===== src/rtl/raster_address_counter.sv =====
// Row-major 2D raster walker: presents (x, y, address) under valid/ready and
// pulses done after the last pixel of each pass; address tracks y*WIDTH+x incrementally.
module raster_address_counter #(
  parameter int WIDTH  = 160,
  parameter int HEIGHT = 120,
  parameter int X_W    = 8,
  parameter int Y_W    = 7,
  parameter int ADDR_W = 15
) (
  input  logic              clk,
  input  logic              rasterCounterReset,
  input  logic              start,
  input  logic              abort,
  input  logic              loopMode,
  input  logic              ready,
  output logic              valid,
  output logic [X_W-1:0]    x,
  output logic [Y_W-1:0]    y,
  output logic [ADDR_W-1:0] address,
  output logic              lastPixel,
  output logic              done
);

  typedef enum logic [1:0] {IDLE, RUN, DONE} state_t;

  localparam logic [X_W-1:0] X_LAST = X_W'(WIDTH - 1);
  localparam logic [Y_W-1:0] Y_LAST = Y_W'(HEIGHT - 1);

  state_t              state, state_n;
  logic [X_W-1:0]      x_n;
  logic [Y_W-1:0]      y_n;
  logic [ADDR_W-1:0]   addr_n;
  logic                valid_n, done_n;
  logic                hs, x_end, at_last;

  assign hs        = valid && ready;
  assign x_end     = (x == X_LAST);
  assign at_last   = x_end && (y == Y_LAST);
  assign lastPixel = valid && at_last;

  always_comb begin
    state_n = state;
    x_n     = x;
    y_n     = y;
    addr_n  = address;
    valid_n = 1'b0;
    done_n  = 1'b0;
    case (state)
      IDLE: begin
        x_n    = '0;
        y_n    = '0;
        addr_n = '0;
        if (start) begin
          state_n = RUN;
          valid_n = 1'b1;
        end
      end
      RUN: begin
        valid_n = 1'b1;
        if (hs) begin
          if (!x_end) begin
            x_n    = x + X_W'(1);
            addr_n = address + ADDR_W'(1);
          end else if (!at_last) begin
            x_n    = '0;
            y_n    = y + Y_W'(1);
            addr_n = address + ADDR_W'(1);
          end else begin
            // End of region: loop keeps valid up, single pass drops into DONE.
            x_n    = '0;
            y_n    = '0;
            addr_n = '0;
            done_n = 1'b1;
            if (!loopMode) begin
              state_n = DONE;
              valid_n = 1'b0;
            end
          end
        end
      end
      DONE: begin
        state_n = IDLE;
        x_n     = '0;
        y_n     = '0;
        addr_n  = '0;
      end
      default: begin
        state_n = IDLE;
        x_n     = '0;
        y_n     = '0;
        addr_n  = '0;
      end
    endcase
    // Abort outranks everything, including a done pulse on the last pixel.
    if (abort) begin
      state_n = IDLE;
      x_n     = '0;
      y_n     = '0;
      addr_n  = '0;
      valid_n = 1'b0;
      done_n  = 1'b0;
    end
  end

  always_ff @(posedge clk) begin
    if (rasterCounterReset) begin
      state   <= IDLE;
      x       <= '0;
      y       <= '0;
      address <= '0;
      valid   <= 1'b0;
      done    <= 1'b0;
    end else begin
      state   <= state_n;
      x       <= x_n;
      y       <= y_n;
      address <= addr_n;
      valid   <= valid_n;
      done    <= done_n;
    end
  end

endmodule


===== config.mk =====
export PLATFORM = ihp-sg13g2
export DESIGN_NAME = raster_address_counter
export DESIGN_NICKNAME = d
export VERILOG_FILES = /design/src/rtl/raster_address_counter.sv
export SDC_FILE = /design/constraint.sdc
export NUM_CORES = 1
export LEC_CHECK = 0
export BUFFER_PORTS_ARGS = -buffer_cell sg13g2_buf_2
export CORE_MARGIN = 22
export CORE_UTILIZATION = 55
export CTS_BUF_LIST = sg13g2_buf_16
export CTS_CLUSTER_DIAMETER = 100
export DETAILED_ROUTE_END_ITERATION = 8
export PLACE_DENSITY_LB_ADDON = 0.12
export SYNTH_ARGS = -nofsm -noshare
export SYNTH_HDL_FRONTEND = slang
export SYNTH_SLANG_ARGS = --single-unit
export TNS_END_PERCENT = 50

===== constraint.sdc =====
create_clock -name clk -period 1.94 [get_ports clk]
set_input_delay 0.388 -clock clk [delete_from_list [all_inputs] [get_ports clk]]
set_output_delay 0.388 -clock clk [all_outputs]
set_load 0.02 [all_outputs]

===== ihp-sg13g2_excerpts/config.mk =====
# Some lines of ihp-sg13g2/config.mk
# A value set with ?= is a default, which the design's own settings replace.
export DONT_USE_CELLS += \
sg13g2_lgcp_1 \
sg13g2_sighold \
sg13g2_slgcp_1 \
sg13g2_dfrbp_2
export IO_PLACER_V ?= Metal2
export IO_PLACER_H ?= Metal3
export CORE_MARGIN ?= 17.5
export PLACE_DENSITY ?= 0.65
export MIN_ROUTING_LAYER    ?= Metal2
export MAX_ROUTING_LAYER    ?= Metal5

===== ihp-sg13g2_excerpts/tech.lef =====
# Some lines of ihp-sg13g2/lef/sg13g2_tech.lef
LAYER Metal2
  TYPE ROUTING ;
  DIRECTION VERTICAL ;
  PITCH 0.48 ;
  WIDTH 0.20 ;
END Metal2
LAYER Metal3
  TYPE ROUTING ;
  DIRECTION HORIZONTAL ;
  PITCH 0.42 ;
  WIDTH 0.20 ;
END Metal3
LAYER Metal4
  TYPE ROUTING ;
  DIRECTION VERTICAL ;
  PITCH 0.48 ;
  WIDTH 0.20 ;
END Metal4
LAYER Metal5
  TYPE ROUTING ;
  DIRECTION HORIZONTAL ;
  PITCH 0.42 ;
  WIDTH 0.20 ;
END Metal5
# Some lines of ihp-sg13g2/lef/sg13g2_stdcell.lef
SITE CoreSite
  CLASS CORE ;
  SIZE 0.48 BY 3.78 ;
END CoreSite

===== ihp-sg13g2_excerpts/setRC.tcl =====
# Some lines of ihp-sg13g2/setRC.tcl
# kohm/um and pF/um, for estimates until the routed wires are extracted.
set_layer_rc -layer Metal2 -resistance 2.53519E-03 -capacitance 1.69121E-04
set_layer_rc -layer Metal3 -resistance 1.54329E-03 -capacitance 1.82832E-04
set_layer_rc -layer Metal4 -resistance 6.31424E-04 -capacitance 1.66454E-04
set_layer_rc -layer Metal5 -resistance 6.84051E-04 -capacitance 8.57431E-05
set_wire_rc -signal -resistance 2.07259E-03 -capacitance 1.73072E-04
set_wire_rc -clock -resistance 2.48603E-03 -capacitance 1.44812E-04

===== ihp-sg13g2_excerpts/cells.lib =====
/* Parts of the Liberty data used for synthesis and timing (excerpt, values as in the source).
   Cells: for some kinds of gate, the type with the most instances after synthesis (run 1). Some
   cells of the worst setup path after layout (run 1) are included. Delay tables are given for some
   arcs of that path, cut to the rows and columns near its slews and loads. The other tables are
   samples, cut to their first index points. Everything else is left out. */
/* ihp-sg13g2/lib/sg13g2_stdcell_typ_1p20V_25C.lib */
library (sg13g2_stdcell_typ_1p20V_25C) {
  delay_model : table_lookup;
  capacitive_load_unit (1,pf);
  leakage_power_unit : "1pW";
  time_unit : "1ns";
  voltage_unit : "1V";
  input_threshold_pct_fall : 50;
  input_threshold_pct_rise : 50;
  nom_temperature : 25;
  nom_voltage : 1.2;
  output_threshold_pct_fall : 50;
  output_threshold_pct_rise : 50;
  slew_lower_threshold_pct_fall : 20;
  slew_lower_threshold_pct_rise : 20;
  slew_upper_threshold_pct_fall : 80;
  slew_upper_threshold_pct_rise : 80;
  operating_conditions (sg13g2_stdcell_typ_1p20V_25C) {
    process : 1;
    temperature : 25;
    voltage : 1.2;
  }
  power_lut_template (POWER_7x7ds1) {
    variable_1 : input_transition_time;
    variable_2 : total_output_net_capacitance;
  }
  lu_table_template (TIMING_DELAY_7x7ds1) {
    variable_1 : input_net_transition;
    variable_2 : total_output_net_capacitance;
  }
  power_lut_template (passive_POWER_7x1ds1) {
    variable_1 : input_transition_time;
  }
  cell (sg13g2_and3_1) {
    area : 12.7008;
    pin (X) {
      direction : "output";
      function : "(A*B*C)";
      timing () {
        related_pin : "C";
        timing_sense : positive_unate;
        timing_type : combinational;
        cell_rise (TIMING_DELAY_7x7ds1) {
          index_1 ("0.174, 0.3294");
          index_2 ("0.001, 0.0234, 0.039");
          values ( \
            "0.152779, 0.230248, 0.274508", \
            "0.18448, 0.264937, 0.309197" \
          );
        }
      }
    }
    pin (A) {
      direction : "input";
      capacitance : 0.00253572;
    }
    pin (B) {
      direction : "input";
      capacitance : 0.00251441;
    }
    pin (C) {
      direction : "input";
      capacitance : 0.00252248;
    }
  }
  cell (sg13g2_buf_2) {
    area : 9.072;
    pin (X) {
      direction : "output";
      function : "A";
      timing () {
        related_pin : "A";
        timing_sense : positive_unate;
        timing_type : combinational;
        cell_rise (TIMING_DELAY_7x7ds1) {
          index_1 ("0.0186, 0.0966");
          index_2 ("0.001, 0.0468");
          values ( \
            "0.0560683, 0.126202", \
            "0.0935084, 0.164723" \
          );
        }
      }
    }
    pin (A) {
      direction : "input";
      capacitance : 0.00261926;
    }
  }
  cell (sg13g2_dfrbpq_1) {
    area : 48.9888;
    cell_leakage_power : 510.516;
    pin (Q) {
      direction : "output";
      function : "IQ";
      timing () {
        related_pin : "CLK";
        timing_sense : non_unate;
        timing_type : rising_edge;
        cell_rise (TIMING_DELAY_7x7ds1) {
          index_1 ("0.0186, 0.0966");
          index_2 ("0.0234, 0.039, 0.0648");
          values ( \
            "0.221556, 0.264872, 0.336742", \
            "0.259702, 0.303134, 0.374646" \
          );
        }
      }
    }
    pin (CLK) {
      direction : "input";
      capacitance : 0.00276968;
      internal_power () {
        rise_power (passive_POWER_7x1ds1) {
          index_1 ("0.0186, 0.0966");
          values ( \
            "0.0110468, 0.0106605" \
          );
        }
      }
    }
    pin (D) {
      direction : "input";
      capacitance : 0.00141962;
    }
    pin (RESET_B) {
      direction : "input";
      capacitance : 0.00508666;
    }
    ff (IQ,IQN) {
      clear : "RESET_B'";
      clocked_on : "CLK";
      next_state : "D";
    }
  }
  cell (sg13g2_nand4_1) {
    area : 10.8864;
    pin (Y) {
      direction : "output";
      function : "!(A*B*C*D)";
      timing () {
        related_pin : "A";
        timing_sense : negative_unate;
        timing_type : combinational;
        cell_fall (TIMING_DELAY_7x7ds1) {
          index_1 ("0.0186, 0.0966, 0.174");
          index_2 ("0.001, 0.0234");
          values ( \
            "0.0571422, 0.23621", \
            "0.0832838, 0.269501", \
            "0.101703, 0.302745" \
          );
        }
      }
    }
    pin (A) {
      direction : "input";
      capacitance : 0.00287103;
    }
    pin (B) {
      direction : "input";
      capacitance : 0.00301034;
    }
    pin (C) {
      direction : "input";
      capacitance : 0.00302907;
    }
    pin (D) {
      direction : "input";
      capacitance : 0.00299934;
    }
  }
  cell (sg13g2_nor2_1) {
    area : 7.2576;
    cell_leakage_power : 82.9235;
    pin (Y) {
      direction : "output";
      function : "!(A+B)";
      internal_power () {
        related_pin : "B";
        rise_power (POWER_7x7ds1) {
          index_1 ("0.0186, 0.0966");
          index_2 ("0.001, 0.0234, 0.039");
          values ( \
            "0.00214703, 0.00254861, 0.00255102", \
            "0.00206685, 0.00230515, 0.00233929" \
          );
        }
      }
    }
    pin (A) {
      direction : "input";
      capacitance : 0.00304068;
    }
    pin (B) {
      direction : "input";
      capacitance : 0.00291906;
    }
  }
  cell (sg13g2_nor3_2) {
    area : 16.3296;
    pin (Y) {
      direction : "output";
      function : "!(A+B+C)";
      timing () {
        related_pin : "A";
        timing_sense : negative_unate;
        timing_type : combinational;
        cell_rise (TIMING_DELAY_7x7ds1) {
          index_1 ("0.0966, 0.174");
          index_2 ("0.001, 0.0468");
          values ( \
            "0.0948904, 0.301871", \
            "0.109775, 0.323608" \
          );
        }
      }
    }
    pin (A) {
      direction : "input";
      capacitance : 0.00575969;
    }
    pin (B) {
      direction : "input";
      capacitance : 0.0057518;
    }
    pin (C) {
      direction : "input";
      capacitance : 0.00557185;
    }
  }
  cell (sg13g2_xor2_1) {
    area : 14.5152;
    cell_leakage_power : 184.817;
    pin (X) {
      direction : "output";
      function : "(A^B)";
    }
    pin (A) {
      direction : "input";
      capacitance : 0.00574527;
    }
    pin (B) {
      direction : "input";
      capacitance : 0.00513561;
    }
  }
}

=== The excerpt's cells in the synthesized netlist (run 1) ===
{| class="wikitable"
|+ Cells by type
! cell !! number !! area (um^2)
|-
| dfrbpq_1 || 34 || 1665.6
|-
| nor2_1 || 31 || 225.0
|-
| xor2_1 || 14 || 203.2
|-
| nand4_1 || 10 || 108.9
|-
| nor3_2 || 2 || 32.7
|-
| and3_1 || 1 || 12.7
|-
| types not in the excerpt (18) || 96 || 912.6
|-
| all cells || 188 || 3160.6
|}

=== Slew, load and delay along the final worst setup path (run 1) ===
Extracted parasitics: loads include the wires, and delays are computed at the effective capacitance, not at the whole load.

* Path kind: register to output
* Clock arrival at the launching flip-flop: 0.1547 ns

{| class="wikitable"
|+ Arcs
! cell !! timing arc !! edge in and out !! wire delay to the input (ns) !! input transition (ns) !! fanout !! output load (pF) !! arc delay (ns)
|-
| dfrbpq_1 || CLK -> Q || rise -> rise || 0.0000 || 0.0205 || 6 || 0.0315 || 0.2446
|-
| nand4_1 || A -> Y || rise -> fall || 0.0006 || 0.1333 || 1 || 0.0114 || 0.1820
|-
| nor3_2 || A -> Y || fall -> rise || 0.0002 || 0.1661 || 8 || 0.0375 || 0.2777
|-
| and3_1 || C -> X || rise -> rise || 0.0005 || 0.2642 || 1 || 0.0036 || 0.1805
|-
| buf_2 || A -> X || rise -> rise || 0.0000 || 0.0393 || 1 || 0.0239 || 0.1010
|}

* Data arrival time: 1.1423 ns
* Required time: 1.5520 ns
* Setup slack: 0.4097 ns

==> impl_results.md, run 1 <==
* Cells after Synth at 188
* Synth unique cells at 24
* Tmin final at 1.53 ns
* Slew @ Worst Pin at 0.322 ns
* Synth area leaders: dfrbpq_1 53%, nor2_1 7.1%, xor2_1 6.4%, nand4_1 3.4%, a21oi_1 3.4%
* Ant diodes at 0
* Metal4 Track Usage GR at 0%
* First-pass GRT wire length at 9600 µm
* Clk pin slew, worst setup/hold paths at 0.02 ns
* DRC at 0
* Die extent in x at 120 µm
* Clk_skew at 0.00151 ns
* Seq/Total Area, Yosys at 52.7%
* Die Area at 14400 µm²
* Slew headroom at 87.2%
* CTS tree: built
* Worst Hold Class: reg -> reg
* Avg WL per Cell at 21.8 µm
* Leak at 103 nW
* I/O pin total at 39
* F_max at 653 MHz
* Final Max Tran Viols at 0
* Core area at 5410 µm²
* Worst VDD drop at 3480 µV
* Leading area contributor after synthesis: dfrbpq_1
* Root Driver: buf_16
* WP data required at 1.55 ns
* CP Launch Type: flop
* Max-cap viol count at 0
* Metal3 GRT Util at 9.27%
* Total overflow reported by the global router at 0
* Crit path DAT at 1.14 ns
* Share of post-route cells with drive strength above 1 at 19.2%
* Crit Path Max Fanout at 8
* Hold-fix buffers at CTS at 0
* Avg Cell Area, Syn at 16.8 µm²
* RePlAce Congestion at 0.516
* Max-fanout violation count at 0
* Clk buf depth at 2
* RSZ-0062 raised after global routing: no
* Total of warnings raised by yosys at 1
* First-iteration detailed-routing DRC count at 85
* DP HPWL at 4470 µm
* Initial Util at 58.4%
* Total Wirelength at 6010 µm
* Total track usage at 6.04%
* Final hold vios at 0
* Die Span Y at 120 µm
* Setup_tns at 0 ns
* CTS Sinks at 34
* Via count of the first global-routing pass at 1524
* Fin crit share at 78.9%
* Crit path kind: reg -> out
* H-tree depth at 3
* Site Rows at 19
* GR peak layer: Metal2
* Post-synth top flop: dfrbpq_1
* I/O Buffers at 38
* Via/cell ratio at 5.45
* Setup bufs post-CTS at 0
* Crit end category: output pin
* Area grow syn2layout at 32.4%
* Top post-synthesis cells by count: 34 x dfrbpq_1, 31 x nor2_1, 14 x xor2_1
* PwrDens at 455 nW/µm²
* Largest net degree at the start of global routing at 9
* Netlist Area Pre-Place at 3160 µm²
* Worst-Skew Late Latency at 0.16 ns
* Metal2 Use GR at 15.7%
* Status: finished, final reports clean
* Post-DRT Antenna Nets at 0
* Synth top area share at 52.7%
* # resized after CTS at 0
* Initial antenna violation count at 0
* DR vias at 1504
* Most common cell in the netlist: dfrbpq_1
* DRT Pass-1 Iters at 4
* #FFs+latches synth at 34
* Fin util at 77.3%
* TritonCTS Buffers at 9
* N_taps at 0
* Setup violators final at 0
* NumNets Final at 278
-- state kept, by name, indices dropped and copies added, names as in the netlist --
register,cells
address,15
x,8
y,7
state,2
done,1
valid,1
-- critical path, stage by stage (launching register included) --
cell	delay, ns
dfrbpq_1	0.24
nand4_1	0.18
nor3_2	0.28
and3_1	0.18
buf_2	0.10
-- metal layers --
| metal | vias to the layer above | wire length (µm) | part of all wire, % |
|---|---|---|---|
| Metal5 | - | 0 | 0 |
| Metal4 | 0 | 126 | 2.1 |
| Metal3 | 27 | 2670 | 44 |
| Metal2 | 666 | 3210 | 53 |
| Metal1 | 811 | - | - |
-- metrics by stage --
step | setup slack (ns) | hold slack [ns] | instance area, µm² | instances | power, mW
detailed placement | 0.492 | 0.326 | 3740 | 261 | 0.981
global placement | 0.566 | 0.322 | 3740 | 261 | 0.981
finish | 0.410 | 0.327 | 4180 | 276 | 1.90
CTS | 0.408 | 0.330 | 4180 | 276 | 1.91
global route | 0.310 | 0.347 | 4180 | 276 | 1.94
floorplan | 0.702 | 0.307 | 3400 | 221 | 0.974
-- cells by family after synthesis --
| family | count (synthesis) | synth area share, % |
|---|---|---|
| and+or+nand+nor | 96 | 27.7 |
| DFF | 34 | 52.7 |
| buffers and inverters | 13 | 3.04 |
| xor gates and xnor gates | 21 | 9.64 |
| AOI/OAI and AO/OA | 23 | 6.71 |
| other | 1 | 0.230 |
-- report_power, final --
part / internal, mW / switching, mW
combinational: 0.00513 / 0.0165
clock: 0.682 / 0.245
sequential: 0.953 / 0.00131
-- final timing paths --
kind / startpoint / to / slack [ns] / depth (start not counted)
setup / recovery: x[0]$_SDFFE_PP0P_ / lastPixel / 0.41 / 4
hold reg to reg: address[11]$_SDFFE_PP0P_ / address[11]$_SDFFE_PP0P_ / 0.33 / 2
setup reg to reg: x[2]$_SDFFE_PP0P_ / address[8]$_SDFFE_PP0P_ / 0.61 / 6
hold / removal: address[11]$_SDFFE_PP0P_ / address[11]$_SDFFE_PP0P_ / 0.33 / 2
-- cells in the final DEF (no fill, tap or decap), drive strengths merged, types with 9 or more instances in the layout --
cell / Yosys / layout
buf: 5 / 54
dfrbpq: 34 / 34
tiehi: 1 / 34
nor2: 31 / 31
inv: 8 / 14
xor2: 14 / 14
nor3: 14 / 14
nand2: 12 / 12
a21oi: 12 / 12
nand3: 11 / 11
nand4: 10 / 10
o21ai: 9 / 9
-- final cells by class --
type | instances | area (µm²)
timing repair buffer | 45 | 396
tie | 34 | 247
fill | 232 | 1230
sequential | 34 | 1670
multi-input combinational | 140 | 1390
clock buffer | 9 | 408
inverter | 8 | 43.5
clock inverter | 6 | 32.7
(Power assumes the default switching activity.)
==> inputs of run 2 (changes only) <==
Settings changed: CORE_UTILIZATION 55 to 49.
Clock period 1.94 ns to 1.4 ns, I/O delays scaled along.
==> impl_results.md, run 2 (same netlist as run 1, synthesis figures left out) <==
* Area grow syn2layout at 33.9%
* Crit path DAT at 1.00 ns (-0.14 ns)
* Worst VDD drop at 3160 µV (-9.3%)
* NumNets Final at 283 (+1.8%)
* Setup_tns at 0 ns (unchanged)
* WP data required at 1.12 ns (-0.43 ns)
* Metal4 Track Usage GR at 0% (unchanged)
* Largest registers: address (15), x (8), y (7)
* CP Launch Type: flop
* Critical hold path startpoint: loopMode
* First-pass GRT wire length at 9530 µm (-0.75%)
* Origin of the worst setup path: x[3]$_SDFFE_PP0P_
* Die Span Y at 124 µm (+3.8%)
* Commonest non-fill, non-tap cells in the layout: 39 x buf_2, 34 x tiehi, 33 x dfrbpq_1, 31 x nor2_1
* GR peak layer: Metal2
* R2R cell count at 6 (unchanged)
* Final Max Tran Viols at 0 (unchanged)
* I/O pin total at 39 (unchanged)
* Root Driver: buf_16
* Final hold vios at 0 (unchanged)
* Setup bufs post-CTS at 0 (unchanged)
* Via count of the first global-routing pass at 1551 (+1.8%)
* Crit path kind: reg -> out
* Clk pin slew, worst setup/hold paths at 0.02 ns (about the same)
* Setup violators final at 0 (unchanged)
* CP Buf/Inv Count at 2 (+1)
* First-iteration detailed-routing DRC count at 48 (-44%)
* Total overflow reported by the global router at 0 (unchanged)
* Total track usage at 5.59% (-0.46 points)
* Largest net degree at the start of global routing at 9 (unchanged)
* Worst path slowest cell: dfrbpq_1
* Metal3 GRT Util at 8.70% (-0.57 points)
* Hold Path Cell Cnt at 2 (unchanged)
* Status: finished, final reports clean
* Crit end category: output pin
* DR vias at 1455 (-3.3%)
* Ant diodes at 0 (unchanged)
* F_max at 782 MHz
* RR Startpoint: x[5]$_SDFFE_PP0P_
* Slew headroom at 89.2% (+2.0 points)
* DRT Pass-1 Iters at 4 (unchanged)
* Crit-path cells: nand3_1 -> buf_1 -> nor3_2 -> and3_1 -> buf_2
* Leak at 153 nW (+49%)
* Top delay family on crit path: simple AND/OR/NAND/NOR gates
* Worst Hold Class: in -> reg
* Die Area at 15500 µm² (+7.7%)
* Total Wirelength at 5810 µm (-3.3%)
* RSZ-0062 raised after global routing: no
* PwrDens at 624 nW/µm² (+37%)
* Initial antenna violation count at 0 (unchanged)
* N_taps at 0 (unchanged)
* CTS Sinks at 34 (unchanged)
* RePlAce Congestion at 0.519 (+0.46%)
* Max-fanout violation count at 0 (unchanged)
* I/O Buffers at 38 (unchanged)
* DP HPWL at 4490 µm (+0.42%)
* Slew @ Worst Pin at 0.270 ns (-0.0514 ns)
* DRC at 0 (unchanged)
* Hold-fix buffers at CTS at 0 (unchanged)
* Die extent in x at 124 µm (+3.8%)
* Via/cell ratio at 5.18 (-5.0%)
* Max-cap viol count at 0 (unchanged)
* Crit Path Max Fanout at 4 (-4)
* Initial Util at 49.7% (-8.7 points)
* TritonCTS Buffers at 9 (unchanged)
* Tmin final at 1.28 ns
* R2R Path End: y[6]$_SDFFE_PP0P_
* Max stage delay on crit path at 0.21 ns (-0.07 ns)
* R2R Setup Slk at 0.19 ns (-0.42 ns)
* # resized after CTS at 0 (unchanged)
* Metal2 Use GR at 14.4% (-1.4 points)
* Core area at 6360 µm² (+18%)
* Fin util at 66.5% (-11 points)
* Site Rows at 21 (+2)
* Clk_skew at 0.00217 ns (+0.000667 ns)
* H-tree depth at 3 (unchanged)
* Post-DRT Antenna Nets at 0 (unchanged)
* CTS tree: built
* Fin crit share at 91.4%
* Most flop-heavy register: address
* Hold Path End: state[1]$_SDFFE_PP0P_
* Largest register FFs at 15 (unchanged)
* Worst-Skew Late Latency at 0.16 ns (about the same)
* Share of post-route cells with drive strength above 1 at 19.9% (+0.73 points)
* Avg WL per Cell at 20.7 µm (-5.0%)
* Clk buf depth at 2 (unchanged)
* Most common cell after layout, fill and taps aside: buf_2
## run 2: changes by cell type in the layout (fill, tap and decap cells not counted)
cell | before | now
buf_4 | 0 | 1
buf_2 | 38 | 39
buf_1 | 7 | 10
dfrbpq_2 | 0 | 1
dfrbpq_1 | 34 | 33
## run 2: metrics by stage
step	instances	instance area, µm²	setup slack, ns	total power, mW	hold WS, ns
2_1_floorplan	221	3400	0.191	1.35	0.307
3_3_place_gp	266	3790	0.170	1.36	0.322
3_5_place_dp	266	3790	0.147	1.36	0.325
4_1_cts	281	4230	0.0631	2.66	0.252
5_1_grt	281	4230	0.0310	2.70	0.253
6_report	281	4230	0.120	2.64	0.264
## run 2: how the worst max path moves through the flow
stage,endpoint,cells after the start,slack [ns]
after floorplan,address[4]$_SDFFE_PP0P_,6,0.19
after global placement,y[6]$_SDFFE_PP0P_,7,0.17
after detailed placement,y[6]$_SDFFE_PP0P_,7,0.15
after CTS,lastPixel,5,0.06
after global routing,y[6]$_SDFFE_PP0P_,6,0.03
final,lastPixel,5,0.12
## run 2: power breakdown
group,switching (mW),internal (mW)
combinational,0.0228,0.00789
sequential,0.00197,1.32
clock,0.340,0.944
## run 2: final cells by class
type	count	area (µm²)
repair buffers	50	441
clock inverters	6	32.7
tie cells	34	247
fillers	339	2130
multi-input cells	140	1390
clock buffers	9	408
inverters	8	43.5
flip-flops and latches	34	1670
## run 2: per-layer routing
metal / routed length (µm) / up-vias / share of wire, %
Metal1: - / 821 / -
Metal2: 3170 / 616 / 55
Metal3: 2570 / 18 / 44
Metal4: 68 / 0 / 1.2
Metal5: 0 / - / 0
==> inputs of run 3 (changes only) <==
Settings changed: REMOVE_ABC_BUFFERS set to 1.
==> impl_results.md, run 3 (same netlist as run 1, synthesis figures left out) <==
* Status: finished, final reports clean
* DRT Pass-1 Iters at 4 (unchanged)
* NumNets Final at 284 (+0.35%)
* Leak at 152 nW (-0.29%)
* Final Max Tran Viols at 0 (unchanged)
* Metal3 wire len at 2570 µm (about the same)
* Tmin final at 1.26 ns (-0.0231 ns)
* Crit end category: output pin
* Crit Path Max Fanout at 5 (+1)
* CP Buf/Inv Count at 1 (-1)
* Total track usage at 5.56% (-0.033 points)
* WP data required at 1.12 ns (about the same)
* Core area at 6360 µm² (unchanged)
* Crit path kind: reg -> out
* Area grow syn2layout at 34.3%
* Die extent in x at 124 µm (unchanged)
* CP Launch Type: flop
* Max stage delay on crit path at 0.23 ns (+0.02 ns)
* Via/cell ratio at 5.24 (+1.2%)
* Total overflow reported by the global router at 0 (unchanged)
* Largest register FFs at 15 (unchanged)
* PwrDens at 622 nW/µm² (-0.17%)
* DRC at 0 (unchanged)
* Setup violators final at 0 (unchanged)
* Ant diodes at 0 (unchanged)
* Worst path slowest cell: dfrbpq_1
* DP HPWL at 4480 µm (-0.22%)
* Slew @ Worst Pin at 0.302 ns (+0.0310 ns)
* Worst-Skew Late Latency at 0.16 ns (about the same)
* Clk_skew at 0.00144 ns (-0.000736 ns)
* Hold-fix buffers at CTS at 0 (unchanged)
* Fill cells at 334 (-1.5%)
* TritonCTS Buffers at 9 (unchanged)
* RePlAce Congestion at 0.530 (+2.2%)
* Max-cap viol count at 0 (unchanged)
* CTS Sinks at 34 (unchanged)
* Die Area at 15500 µm² (unchanged)
* Initial antenna violation count at 0 (unchanged)
* Crit path DAT at 0.98 ns (-0.02 ns)
* Final hold vios at 0 (unchanged)
* F_max at 796 MHz (+1.8%)
* Share of post-route cells with drive strength above 1 at 19.5% (-0.43 points)
* Clk buf depth at 2 (unchanged)
* FF/Latch Area at 1670 µm² (-0.11%)
* Fin util at 66.7% (+0.23 points)
* Total Wirelength at 5840 µm (+0.52%)
* Setup bufs post-CTS at 0 (unchanged)
* Crit-path cells: nand3_1 -> nor3_2 -> and3_1 -> buf_2
* Total power at 2.64 mW (+0.18%)
* Top delay family on crit path: simple AND/OR/NAND/NOR gates
* Fin crit share at 89.7% (-1.7 points)
* Most common cell after layout, fill and taps aside: buf_2
* Site Rows at 21 (unchanged)
* Commonest non-fill, non-tap cells in the layout: 39 x buf_2, 34 x dfrbpq_1, 34 x tiehi, 31 x nor2_1
* Root Driver: buf_16
* Die Span Y at 124 µm (unchanged)
* H-tree depth at 3 (unchanged)
* Multi-input gate area at 1390 µm² (unchanged)
* Detail Route Metal4 WL at 57 µm (-16%)
* Top Metal Used: Metal4
* Post-DRT Antenna Nets at 0 (unchanged)
* Via count of the first global-routing pass at 1587 (+2.3%)
* Slew headroom at 88.0% (-1.2 points)
* CTS tree: built
* I/O pin total at 39 (unchanged)
* Max-fanout violation count at 0 (unchanged)
* Worst VDD drop at 4380 µV (+39%)
* Clk pin slew, worst setup/hold paths at 0.02 ns (about the same)
* DR vias at 1478 (+1.6%)
* # resized after CTS at 0 (unchanged)
* Largest registers: address (15), x (8), y (7)
* RSZ-0062 raised after global routing: no
* N_taps at 0 (unchanged)
* Wl on Metal2 at 3210 µm (+1.4%)
* Avg WL per Cell at 20.7 µm (+0.16%)
* I/O Buffers at 38 (unchanged)
* Worst Hold Class: in -> reg
* First-pass GRT wire length at 9480 µm (-0.52%)
* Initial Util at 49.7% (unchanged)
* Most flop-heavy register: address
* Setup_tns at 0 ns (unchanged)
* First-iteration detailed-routing DRC count at 80 (+67%)
* Largest net degree at the start of global routing at 9 (unchanged)
run 3: cell types whose count changed in the layout (fill, tap and decap cells not counted), sizes merged:
cell and change:
buf +1
run 3: area by class of cell:
class                      instances  share of cell area [%]
clock inverter                     6                   0.769
inverter                           8                    1.03
multi-input combinational        140                    32.8
sequential                        34                    39.2
tie                               34                    5.81
timing repair buffer              51                    10.8
clock buffer                       9                    9.62
run 3: power by group:
part	internal (mW)	total, mW	switching, mW
clock	0.944	1.29	0.345
combinational	0.00849	0.0313	0.0228
sequential	1.32	1.32	0.00178
total	2.27	2.64	0.369
run 3: final timing paths:
check / endpoint / slack, ns / depth (start not counted) / start
min: state[1]$_SDFFE_PP0P_ / 0.25 / 2 / loopMode
max reg2reg: y[5]$_SDFFE_PP0P_ / 0.16 / 6 / x[2]$_SDFFE_PP0P_
min reg2reg: address[13]$_SDFFE_PP0P_ / 0.33 / 2 / address[13]$_SDFFE_PP0P_
max: lastPixel / 0.14 / 4 / x[2]$_SDFFE_PP0P_
run 3: metal layers:
metal	up-vias	global-route usage, %
Metal1	823	-
Metal2	645	14.0
Metal3	10	8.84
Metal4	0	0.0611
Metal5	-	0
run 3: through the flow:
stage / cells / worst slack, ns / hold slack [ns] / area [µm²]
after floorplan: 216 / 0.122 / 0.307 / 3350
after detailed placement: 267 / 0.132 / 0.325 / 3800
after CTS: 282 / 0.120 / 0.242 / 4250
after global routing: 282 / 0.00141 / 0.240 / 4250
after global placement: 267 / 0.167 / 0.325 / 3800
final: 282 / 0.144 / 0.253 / 4250
